<file path="config.mk">
export PLATFORM = asap7
export DESIGN_NAME = spi_reg_slave
export DESIGN_NICKNAME = d
export VERILOG_FILES = /design/src/rtl/spi_reg_slave.sv
export SDC_FILE = /design/constraint.sdc
export NUM_CORES = 1
export LEC_CHECK = 0
export BUFFER_PORTS_ARGS = -buffer_cell BUFx2_ASAP7_75t_R
export CORE_ASPECT_RATIO = 1.5
export CORE_MARGIN = 1
export CORE_UTILIZATION = 62
export CORNER = BC
export CTS_CLUSTER_SIZE = 14
export DETAILED_ROUTE_END_ITERATION = 16
export GPL_ROUTABILITY_DRIVEN = 0
export PLACE_DENSITY = 0.93
export SLEW_MARGIN = 20
export SYNTH_ARGS = -nofsm -noshare
export SYNTH_HDL_FRONTEND = slang
export SYNTH_SLANG_ARGS = --single-unit
export TNS_END_PERCENT = 1
</file>
<file path="constraint.sdc">
# times in ps, capacitances in fF
create_clock -name clk -period 325 [get_ports clk]
set_input_delay 16.25 -clock clk [delete_from_list [all_inputs] [get_ports clk]]
set_output_delay 16.25 -clock clk [all_outputs]
set_load 2 [all_outputs]
</file>
<file path="src/rtl/spi_reg_slave.sv">
// rtl/spi_reg_slave.sv - SPI mode-0 slave giving an external master access to the register bank
// Oversamples sclk/ss_n/mosi in the clk domain; 16-bit frames of R/W, address, data.
module spi_reg_slave #(
    parameter int ADDR_W      = 7,
    parameter int DATA_W      = 8,
    parameter int SYNC_STAGES = 2
) (
    input  logic              clk,
    input  logic              rst,
    input  logic              sclk,
    input  logic              ss_n,
    input  logic              mosi,
    output logic              miso,
    output logic              miso_oe,
    output logic [ADDR_W-1:0] address,
    output logic [DATA_W-1:0] data_in,
    output logic              wr,
    input  logic [DATA_W-1:0] data_out,
    output logic              busy,
    output logic              frame_err
);

    localparam int LAST_BIT = ADDR_W + DATA_W;
    localparam int CNT_W    = $clog2(ADDR_W + DATA_W + 2);

    typedef enum logic [2:0] {
        S_IDLE, S_HDR, S_WDATA, S_RLOAD, S_RDATA, S_DONE
    } state_t;

    state_t r_state, w_state_nxt;

    logic [SYNC_STAGES-1:0] r_sclk_sync, r_ss_sync, r_mosi_sync;
    logic                   r_sclk_d, r_ss_d;
    logic [CNT_W-1:0]       r_cnt;
    logic [ADDR_W-1:0]      r_hdr;
    logic [DATA_W-1:0]      r_wshadow;
    logic [DATA_W-1:0]      r_tx;
    logic                   r_wr_pend;

    logic w_sclk_s, w_ss_s, w_mosi_s;
    logic w_rise, w_fall, w_ss_rise, w_ss_fall;
    logic w_hdr_last, w_data_last, w_in_frame;
    logic [ADDR_W:0] w_hdr_full;

    always_ff @(posedge clk or negedge rst) begin
        if (!rst) begin
            r_sclk_sync <= '0;
            r_ss_sync   <= '1;
            r_mosi_sync <= '0;
            r_sclk_d    <= 1'b0;
            r_ss_d      <= 1'b1;
        end else begin
            r_sclk_sync <= {r_sclk_sync[SYNC_STAGES-2:0], sclk};
            r_ss_sync   <= {r_ss_sync[SYNC_STAGES-2:0], ss_n};
            r_mosi_sync <= {r_mosi_sync[SYNC_STAGES-2:0], mosi};
            r_sclk_d    <= w_sclk_s;
            r_ss_d      <= w_ss_s;
        end
    end

    assign w_sclk_s    = r_sclk_sync[SYNC_STAGES-1];
    assign w_ss_s      = r_ss_sync[SYNC_STAGES-1];
    assign w_mosi_s    = r_mosi_sync[SYNC_STAGES-1];
    assign w_rise      = w_sclk_s & ~r_sclk_d;
    assign w_fall      = ~w_sclk_s & r_sclk_d;
    assign w_ss_rise   = w_ss_s & ~r_ss_d;
    assign w_ss_fall   = ~w_ss_s & r_ss_d;
    assign w_hdr_full  = {r_hdr, w_mosi_s};
    assign w_hdr_last  = w_rise && (r_cnt == CNT_W'(ADDR_W));
    assign w_data_last = w_rise && (r_cnt == CNT_W'(LAST_BIT));
    assign w_in_frame  = (r_state == S_HDR) || (r_state == S_WDATA) ||
                         (r_state == S_RLOAD) || (r_state == S_RDATA);

    always_ff @(posedge clk or negedge rst) begin
        if (!rst) r_state <= S_IDLE;
        else      r_state <= w_state_nxt;
    end

    // ss_n deassertion wins over any sclk edge seen in the same cycle
    always_comb begin
        w_state_nxt = r_state;
        if (r_state != S_IDLE && w_ss_rise) begin
            w_state_nxt = S_IDLE;
        end else begin
            case (r_state)
                S_IDLE:  if (w_ss_fall) w_state_nxt = S_HDR;
                S_HDR:   if (w_hdr_last) w_state_nxt = w_hdr_full[ADDR_W] ? S_RLOAD : S_WDATA;
                S_WDATA: if (w_data_last) w_state_nxt = S_DONE;
                S_RLOAD: w_state_nxt = S_RDATA;
                S_RDATA: if (w_data_last) w_state_nxt = S_DONE;
                default: w_state_nxt = r_state;
            endcase
        end
    end

    always_ff @(posedge clk or negedge rst) begin
        if (!rst) begin
            miso      <= 1'b0;
            miso_oe   <= 1'b0;
            address   <= '0;
            data_in   <= '0;
            wr        <= 1'b0;
            busy      <= 1'b0;
            frame_err <= 1'b0;
            r_cnt     <= '0;
            r_hdr     <= '0;
            r_wshadow <= '0;
            r_tx      <= '0;
            r_wr_pend <= 1'b0;
        end else begin
            // data_in and wr update together one cycle after the last data bit
            wr        <= r_wr_pend;
            r_wr_pend <= 1'b0;
            if (r_wr_pend) data_in <= r_wshadow;
            frame_err <= w_in_frame && w_ss_rise;
            busy      <= (w_state_nxt != S_IDLE);

            if (!w_ss_rise) begin
                case (r_state)
                    S_IDLE: if (w_ss_fall) r_cnt <= '0;
                    S_HDR: if (w_rise) begin
                        r_cnt <= r_cnt + 1'b1;
                        r_hdr <= w_hdr_full[ADDR_W-1:0];
                        if (w_hdr_last) address <= w_hdr_full[ADDR_W-1:0];
                    end
                    S_WDATA: if (w_rise) begin
                        r_cnt     <= r_cnt + 1'b1;
                        r_wshadow <= {r_wshadow[DATA_W-2:0], w_mosi_s};
                        if (w_data_last) r_wr_pend <= 1'b1;
                    end
                    S_RLOAD: begin
                        r_tx    <= data_out;
                        miso    <= data_out[DATA_W-1];
                        miso_oe <= 1'b1;
                    end
                    S_RDATA: begin
                        if (w_rise) r_cnt <= r_cnt + 1'b1;
                        // the fall right after the last header bit must keep the MSB on the line
                        if (w_fall && (r_cnt > CNT_W'(ADDR_W + 1))) begin
                            r_tx <= {r_tx[DATA_W-2:0], 1'b0};
                            miso <= r_tx[DATA_W-2];
                        end
                    end
                    default: ;
                endcase
            end

            if (w_state_nxt == S_IDLE) begin
                miso    <= 1'b0;
                miso_oe <= 1'b0;
            end
        end
    end

endmodule

</file>
==> results.cfg, run 1 <==
[die]
coreArea_um2 = 64.0
dieWidth_um = 8.63
die-area_um2 = 103
die_h_um = 11.9
io_pins = 33
row_count = 36
initial_core_util_pct = 63.9

[logic_synthesis]
ys_seq_area_share_pct = 54.7
synth_cell_types = 34
ys_warn_count = 1
synthCells = 259
synthesis.area_um2 = 40.9
ys_ff_latch = 59
synth_area_per_cell_um2 = 0.158

[layout]
nNetsFinal = 380
drive_gt1_share_pct = 33.3
fillCellCount = 324
final_area_um2 = 49.4
final_util_pct = 77.2
stdcell_count = 444
area_delta_synth_final_pct = 20.8
num_antenna_cells = 0

[sta]
timing.final.ws_setup_ps = 98.0
rsz0062_at_grt = no
tns_ps = 0
setup-violations-final = 0
fin_worst_skew_ps = 4.10
worstMarginPinSlew_ps = 206
hold_violations = 3
fmax_mhz = 4410
slew_headroom_pct = 35.5
finalMaxSlewViolations = 0
holdWs_ps = -1.15
period_minus_slack_ps = 227
post-route-period-util_pct = 69.8

[clock_tree]
postCtsSetupBuffers = 0
cts-resized-gates = 0
root_buffer = BUFx2
cts_hold_buf = 16
clockBufferDepth = 2
path_clk_slew_ps = 25
cts_tree = built
htree_levels = 3
clk_latency_ps = 46
numCtsBuffers = 9
clock_sinks = 59

[place]
post_dp_cell_area_um2 = 46.5
io_buffers = 32
dp_slack_ps = 103
hpwl_um = 453
place_inst = 408

[power]
peakVddDrop_uv = 2670
leakage_nw = 24.1
switchingPower_mw = 0.179
clock_power_share_pct = 36.8
pwr-share-seq_pct = 49.3
power.internal_mw = 0.331
p_sw_share_pct = 35.1
p_total_mw = 0.510
p_comb_share_pct = 13.8
p_per_area_mw_per_mm2 = 10300

[drt]
drt-m2-wl_um = 195
dr_wl_m3_um = 342
drt-vias-per-instance = 5.77
wl_m4_um = 52
drc = 0
drt.antenna.violating_nets = 0
totalWireLength_um = 615
first_pass_iters = 4
num_vias = 2562
drt_iter0_markers = 37
post_drt_wl_per_cell_um = 1.39

[worst_setup_path]
timing.critical_path.to = r_cnt[3]$_DFFE_PN0P_
ff2ff_path_depth = 5
cp_data_required_time_ps = 357
rr_endpoint = r_cnt[3]$_DFFE_PN0P_
path_class = flop to flop
cp.arrival_ps = 259
reg2reg_from = r_state[2]$_DFF_PN0_
cp-start-kind = flop
worstSetupEndpointType = flop
startpoint = r_state[2]$_DFF_PN0_
path_max_fanout = 15
reg2reg_setup_slack_ps = 98

[outcome]
outcome = complete, but fails checks
violations = negative hold slack

[global_route]
grt_pass1_wl_mm = 1.04
grt_pass1_vias = 2422
grt_util_all_layers_pct = 8.00
grt_max_degree = 60
grt.overflow.total = 0

[flow_run]
maxCapViolations = 0

[min_path]
hp-class = input pin to async pin
[worst max-delay path, stage by stage (launching register included)]
cell         delay (ps)
DFFASRHQNx1          83
NAND2x1              26
NOR2x1               32
OAI21x1              33
AO22x1               23
OA21x2               16
[power by group through the flow]
stage               combinational [mW]  clock [mW]  sequential (mW)
floorplan                       0.0699           0            0.245
CTS                             0.0689       0.189            0.252
global placement                0.0632           0            0.257
global route                    0.0741       0.199            0.254
finish                          0.0705       0.188            0.252
detailed placement              0.0647           0            0.258
[registers in the layout (all words and copies together) (netlist names), 2 cells and up]
| name | cells |
|---|---|
| address | 7 |
| r_tx | 7 |
| r_ss_sync | 2 |
| r_state | 3 |
| r_mosi_sync | 2 |
| r_sclk_sync | 2 |
| r_wshadow | 8 |
| data_in | 8 |
| r_hdr | 7 |
| r_cnt | 5 |
[cell families after synthesis]
kind of cell / share of synthesized area, %
and+or+nand+nor: 16.6
DFF: 54.7
AOI/OAI and AO/OA: 20.4
buffers and inverters: 7.45
adders and majority gates: 0.321
xor gates and xnor gates: 0.392
other: 0.107
[per-layer routing]
metal / track usage (%) / vias up / share of wire, %
M3: 17.7 / 131 / 56
M2: 14.7 / 1391 / 32
M4: 2.71 / 27 / 8.5
M1: - / 1013 / -
M5: 4.18 / 0 / 3.9
M6: 0 / 0 / 0
M7: 0 / - / 0
[placed cells by master, fill, tap and decap left out, types with 4 or more instances in the layout]
cell / Yosys / routed
AND2x2: 11 / 11
AND3x1: 17 / 17
AO21x1: 7 / 7
AOI21x1: 26 / 26
BUFx2: 3 / 61
DFFASRHQNx1: 59 / 59
INVx1: 33 / 33
INVx2: 4 / 4
NAND2x1: 25 / 25
NOR2x1: 6 / 6
OA211x2: 11 / 11
OA21x2: 21 / 21
OAI21x1: 4 / 4
TIEHIx1: 1 / 59
[worst min-delay path by stage]
stage | endpoint | slack (ps) | cells past startpoint
final | address[6]$_DFFE_PN0P_ | -1 | 1
after global routing | miso$_DFFE_PN0P_ | 0.2 | 3
after global placement | r_mosi_sync[0]$_DFF_PN0_ | 17 | 1
after floorplan | r_ss_d$_DFF_PN1_ | -10 | 0
after detailed placement | r_mosi_sync[0]$_DFF_PN0_ | 17 | 1
after CTS | r_tx[0]$_DFFE_PN0P_ | 0.6 | 4
[area by class of cell]
| class | count | area (um2) | share of cell area [%] |
|---|---|---|---|
| flip-flops and latches | 59 | 22.4 | 45.2 |
| multi-input cells | 149 | 15.5 | 31.3 |
| repair buffers | 52 | 3.79 | 7.67 |
| tie cells | 59 | 2.58 | 5.22 |
| well taps | 72 | 2.10 | 4.25 |
| inverters | 37 | 1.68 | 3.39 |
| clock buffers | 11 | 1.06 | 2.15 |
| clock inverters | 5 | 0.408 | 0.826 |
[cells in the mapped netlist]
| master | n | area share (%) |
|---|---|---|
| OAI21x1 | 4 | 1.1 |
| MAJx2 | 1 | 0.32 |
| AOI21x1 | 26 | 7.4 |
| AO21x1 | 7 | 1.5 |
| OA211x2 | 11 | 3.1 |
| BUFx6f | 4 | 1.4 |
| AND2x2 | 11 | 2.4 |
| OR2x2 | 2 | 0.43 |
| OA21x2 | 21 | 5.2 |
| BUFx3 | 4 | 0.86 |
| OAI22x1 | 3 | 1.1 |
| AND4x1 | 1 | 0.25 |
| NAND2x2 | 1 | 0.36 |
| NAND2x1 | 25 | 5.3 |
| OR3x2 | 1 | 0.25 |
| BUFx4f | 1 | 0.29 |
| INVx2 | 4 | 0.57 |
| TIEHIx1 | 1 | 0.11 |
| XOR2x2 | 1 | 0.39 |
| AND3x2 | 1 | 0.25 |
| AND5x2 | 1 | 0.71 |
| DFFASRHQNx1 | 59 | 55 |
| NAND3x1 | 1 | 0.39 |
| OR4x2 | 1 | 0.29 |
| BUFx4 | 1 | 0.25 |
| AND3x1 | 17 | 3.6 |
| NOR3x1 | 1 | 0.39 |
| AND5x1 | 1 | 0.29 |
| BUFx2 | 3 | 0.53 |
| AO22x1 | 2 | 0.64 |
| INVx1 | 33 | 3.5 |
| AO32x1 | 1 | 0.29 |
| NOR2x1 | 6 | 1.3 |
| OR3x1 | 2 | 0.43 |
Note: power is estimated with default switching activity, not from simulation.
==> inputs of run 2 (changes only) <==
CORE_UTILIZATION = 59   (was 62)
PLACE_DENSITY = 0.89   (was 0.93)
clock period = 220 ps   (was 325 ps; I/O delays follow)
==> results.cfg, run 2 (synthesis gave the netlist of run 1 again) <==
[outcome]
outcome = finished clean

[die]
coreArea_um2 = 67.4
initial_core_util_pct = 60.7
io_pins = 33
dieWidth_um = 8.80
die-area_um2 = 107
die_h_um = 12.2
row_count = 37

[layout]
num_antenna_cells = 0
final_area_um2 = 50.7
nNetsFinal = 395
final_util_pct = 75.2
final_common_cell = BUFx2
area_delta_synth_final_pct = 24.0
reg_top3 = data_in (8), r_wshadow (8)
final_cell_mix = 70 x BUFx2, 59 x DFFASRHQNx1, 59 x TIEHIx1
drive_gt1_share_pct = 35.9
stdcell_count = 461

[worst_setup_path]
max_stage_delay_ps = 62
cp_data_required_time_ps = 251
cp_cell_sequence = OR3x2, OR4x2, INVx2, AND5x2, OA21x2
reg2reg_setup_slack_ps = 16
path_max_fanout = 6
crit_family = simple AND/OR/NAND/NOR gates
rr_endpoint = r_state[1]$_DFF_PN0_
path_class = flop to flop
cp.arrival_ps = 235
cp-start-kind = flop
reg2reg_from = r_cnt[1]$_DFFE_PN0P_
cpMaxStageDelayCell = DFFASRHQNx1
path_buf_inv = 1
worstSetupEndpointType = flop
ff2ff_path_depth = 5

[power]
p_total_mw = 0.755
peakVddDrop_uv = 4810
pwr-share-seq_pct = 48.4
p_sw_share_pct = 32.4
switchingPower_mw = 0.245
clock_power_share_pct = 35.8
p_per_area_mw_per_mm2 = 14900
power.internal_mw = 0.511
p_comb_share_pct = 15.8
leakage_nw = 25.3

[min_path]
min-delay-start = data_out[1]
hold_end = r_tx[1]$_DFFE_PN0P_
hp-class = input pin to flop
hold_depth = 5

[place]
io_buffers = 32
hpwl_um = 481
place_inst = 419
post_dp_cell_area_um2 = 47.4
dp_slack_ps = 20.3

[clock_tree]
clockBufferDepth = 2
htree_levels = 3
path_clk_slew_ps = 21
clock_sinks = 59
root_buffer = BUFx2
numCtsBuffers = 9
clk_latency_ps = 43
cts_tree = built

[global_route]
grt_pass1_wl_mm = 1.14
grt_util_all_layers_pct = 8.31
grt_pass1_vias = 2609
grt_max_degree = 21
grt.overflow.total = 0

[sta]
post-route-period-util_pct = 92.9
tns_ps = 0
finalMaxSlewViolations = 0
period_minus_slack_ps = 204
fmax_mhz = 4900
hold_violations = 0
timing.final.ws_setup_ps = 15.7
fin_worst_skew_ps = 2.83
holdWs_ps = 6.59
slew_headroom_pct = 68.2
setup-violations-final = 0
worstMarginPinSlew_ps = 102
rsz0062_at_grt = no

[drt]
post_drt_wl_per_cell_um = 1.42
num_vias = 2673
dr_wl_m3_um = 381
drc = 0
drt.antenna.violating_nets = 0
drt_iter0_markers = 23
wl_m4_um = 47
drt-vias-per-instance = 5.80
drt-m2-wl_um = 200
first_pass_iters = 3
totalWireLength_um = 655

[flow_run]
maxCapViolations = 0
==> run 2: cell count changes in the layout (fill, tap and decap cells not counted) <==
cell / before / now
BUFx2: 61 / 70
BUFx3: 0 / 9
INVx3: 3 / 1
INVx4: 1 / 0
INVx5: 1 / 0
BUFx8: 1 / 3
BUFx12: 1 / 0
==> run 2: timing repair <==
action,in CTS,in global routing
resized for setup,0,0
setup buffers,0,0
hold buffers,26,0
hold endpoints to repair,34,0
setup endpoints to repair,0,0
==> run 2: worst max-delay path by stage <==
| stage | startpoint | slack, ps | to | cells past startpoint |
|---|---|---|---|---|
| 2_1_floorplan | r_cnt[0]$_DFFE_PN0P_ | 32 | r_state[1]$_DFF_PN0_ | 6 |
| 4_1_cts | r_cnt[1]$_DFFE_PN0P_ | 16 | r_state[1]$_DFF_PN0_ | 5 |
| 3_3_place_gp | r_cnt[1]$_DFFE_PN0P_ | 23 | r_state[1]$_DFF_PN0_ | 5 |
| 6_report | r_cnt[1]$_DFFE_PN0P_ | 16 | r_state[1]$_DFF_PN0_ | 5 |
| 5_1_grt | r_state[2]$_DFF_PN0_ | 8 | r_tx[2]$_DFFE_PN0P_ | 4 |
| 3_5_place_dp | r_cnt[1]$_DFFE_PN0P_ | 20 | r_state[1]$_DFF_PN0_ | 5 |
==> run 2: final cells by class <==
type	count	area [um2]
timing repair buffer	67	5.02
fill	329	16.7
multi-input combinational	149	15.5
clock inverter	1	0.0729
tap	74	2.16
sequential	59	22.4
clock buffer	15	1.40
inverter	37	1.68
tie	59	2.58
==> run 2: worst min-delay path, delay by kind of cell <==
family	cells	cell delay [ps]
buffers and inverters	2	23
and+or+nand+nor	1	7
AOI/OAI and AO/OA	2	23
==> run 2: metal layers <==
| metal | global-route usage, % | part of all wire, % | up-vias |
|---|---|---|---|
| M1 | - | - | 1043 |
| M2 | 14.8 | 31 | 1481 |
| M5 | 3.90 | 3.8 | 0 |
| M6 | 0 | 0 | 0 |
| M4 | 2.42 | 7.2 | 25 |
| M7 | 0 | 0 | - |
| M3 | 19.3 | 58 | 124 |
==> run 2: power by group through the flow <==
stage / logic, mW / clock network [mW] / registers, mW
3_3_place_gp: 0.106 / 0 / 0.373
6_report: 0.119 / 0.270 / 0.366
4_1_cts: 0.118 / 0.273 / 0.366
2_1_floorplan: 0.103 / 0 / 0.362
3_5_place_dp: 0.108 / 0 / 0.375
5_1_grt: 0.126 / 0.287 / 0.369
==> inputs of run 3 (changes only) <==
CORE_UTILIZATION = 62   (was 59)
PLACE_DENSITY = 0.93   (was 0.89)
clock period = 255 ps   (was 220 ps; I/O delays follow)
==> results.cfg, run 3 (synthesis gave the netlist of run 1 again) <==
[die]
dieWidth_um = 8.63
initial_core_util_pct = 63.9
row_count = 36
coreArea_um2 = 64.0
die_h_um = 11.9
io_pins = 33
die-area_um2 = 103

[layout]
nNetsFinal = 387
register_area_um2 = 22.4
multi_input_area_um2 = 15.5
final_common_cell = BUFx2
num_antenna_cells = 0
stdcell_count = 451
final_area_um2 = 50.2
fillCellCount = 326
final_cell_mix = 69 x BUFx2, 59 x DFFASRHQNx1, 59 x TIEHIx1
reg_top3 = data_in (8), r_wshadow (8)
drive_gt1_share_pct = 34.6
area_delta_synth_final_pct = 22.7

[outcome]
outcome = finished clean

[worst_setup_path]
cp.arrival_ps = 245
max_stage_delay_ps = 75
cp_data_required_time_ps = 284
worstSetupEndpointType = flop
cp-start-kind = flop
cp_cell_sequence = NAND2x2, NOR2x1, AO32x1, OA211x2, AOI21x1
path_buf_inv = 0
cpMaxStageDelayCell = DFFASRHQNx1
path_max_fanout = 9
path_class = flop to flop
crit_family = compound AO/OA/AOI/OAI gates

[sta]
finalMaxSlewViolations = 0
worstMarginPinSlew_ps = 103
rsz0062_at_grt = no
fin_worst_skew_ps = 3.34
tns_ps = 0
period_minus_slack_ps = 216
setup-violations-final = 0
fmax_mhz = 4620
holdWs_ps = 3.31
hold_violations = 0
post-route-period-util_pct = 84.8
slew_headroom_pct = 67.8

[global_route]
grt_util_all_layers_pct = 7.97
grt_pass1_wl_mm = 1.05
grt.overflow.total = 0
grt_pass1_vias = 2499
grt_max_degree = 32

[power]
p_per_area_mw_per_mm2 = 13500
peakVddDrop_uv = 4440
leakage_nw = 24.7

[clock_tree]
numCtsBuffers = 9
clock_sinks = 59
postCtsSetupBuffers = 0
htree_levels = 3
cts_tree = built
root_buffer = BUFx2
clk_latency_ps = 43
path_clk_slew_ps = 20
cts-resized-gates = 0
clockBufferDepth = 2

[drt]
drt-m2-wl_um = 199
drt_iter0_markers = 24
post_drt_wl_per_cell_um = 1.36
totalWireLength_um = 615
wl_m4_um = 48
num_vias = 2618
dr_wl_m3_um = 345
drt.antenna.violating_nets = 0
drc = 0
first_pass_iters = 4
drt-vias-per-instance = 5.80

[place]
place_inst = 410
io_buffers = 32
hpwl_um = 457
post_dp_cell_area_um2 = 46.7

[min_path]
hp-class = input pin to flop

[flow_run]
maxCapViolations = 0
-- run 3: cell count changes in the layout (fill, tap and decap cells not counted), sizes merged --
cell,previous run,this run
BUF,82,75
INV,38,37
-- run 3: per-stage QoR --
step	setup WS, ps	total power [mW]	util [%]
final	38.7	0.677	78.4
after floorplan	66.5	0.401	-
after global placement	47.8	0.409	72.9
after global routing	32.9	0.696	78.4
after detailed placement	44.6	0.411	72.9
after CTS	40.4	0.678	78.2
-- run 3: final cells by class --
type	instances	area share, %
Inverter	37	3.34
Sequential cell	59	44.6
Multi-Input combinational cell	149	30.8
Tie cell	59	5.14
Timing Repair Buffer	59	8.63
Clock buffer	16	3.37
Tap cell	72	4.18
-- run 3: report_power, final --
part / internal, mW / leakage [nW] / total [mW] / switching (mW)
Combinational: 0.0419 / 17.0 / 0.0914 / 0.0495
Sequential: 0.279 / 6.43 / 0.321 / 0.0418
Clock: 0.149 / 1.28 / 0.265 / 0.116
-- run 3: repair_timing --
item	CTS	global route
endpoints found under the setup margin	0	0
hold endpoints to repair	39	2
hold buffers	23	2
-- run 3: worst paths after layout --
kind	start	endpoint	slack, ps	cells after the start
max	r_state[0]$_DFF_PN0_	r_tx[2]$_DFFE_PN0P_	39	5
min	sclk	r_sclk_sync[0]$_DFF_PN0_	3	4
max reg2reg	r_state[0]$_DFF_PN0_	r_tx[2]$_DFFE_PN0P_	39	5
min reg2reg	r_ss_sync[0]$_DFF_PN1_	r_ss_sync[1]$_DFF_PN1_	28	1
max in group asynchronous	rst	r_tx[6]$_DFFE_PN0P_	202	5
min in group asynchronous	rst	r_ss_sync[1]$_DFF_PN1_	12	5
-- run 3: worst register-to-register path: cells and delay by family (launching register included) --
kind	cells	stage delay, ps
and+or+nand+nor	2	46
AOI/OAI and AO/OA	3	82
DFF	1	75
-- run 3: metal layers --
layer / global-route usage, % / vias to the layer above / share of wire [%]
M1: - / 1027 / -
M2: 14.3 / 1468 / 32
M3: 18.4 / 101 / 56
M4: 3.22 / 22 / 7.8
M5: 3.04 / 0 / 3.6
M6: 0 / 0 / 0
M7: 0 / - / 0
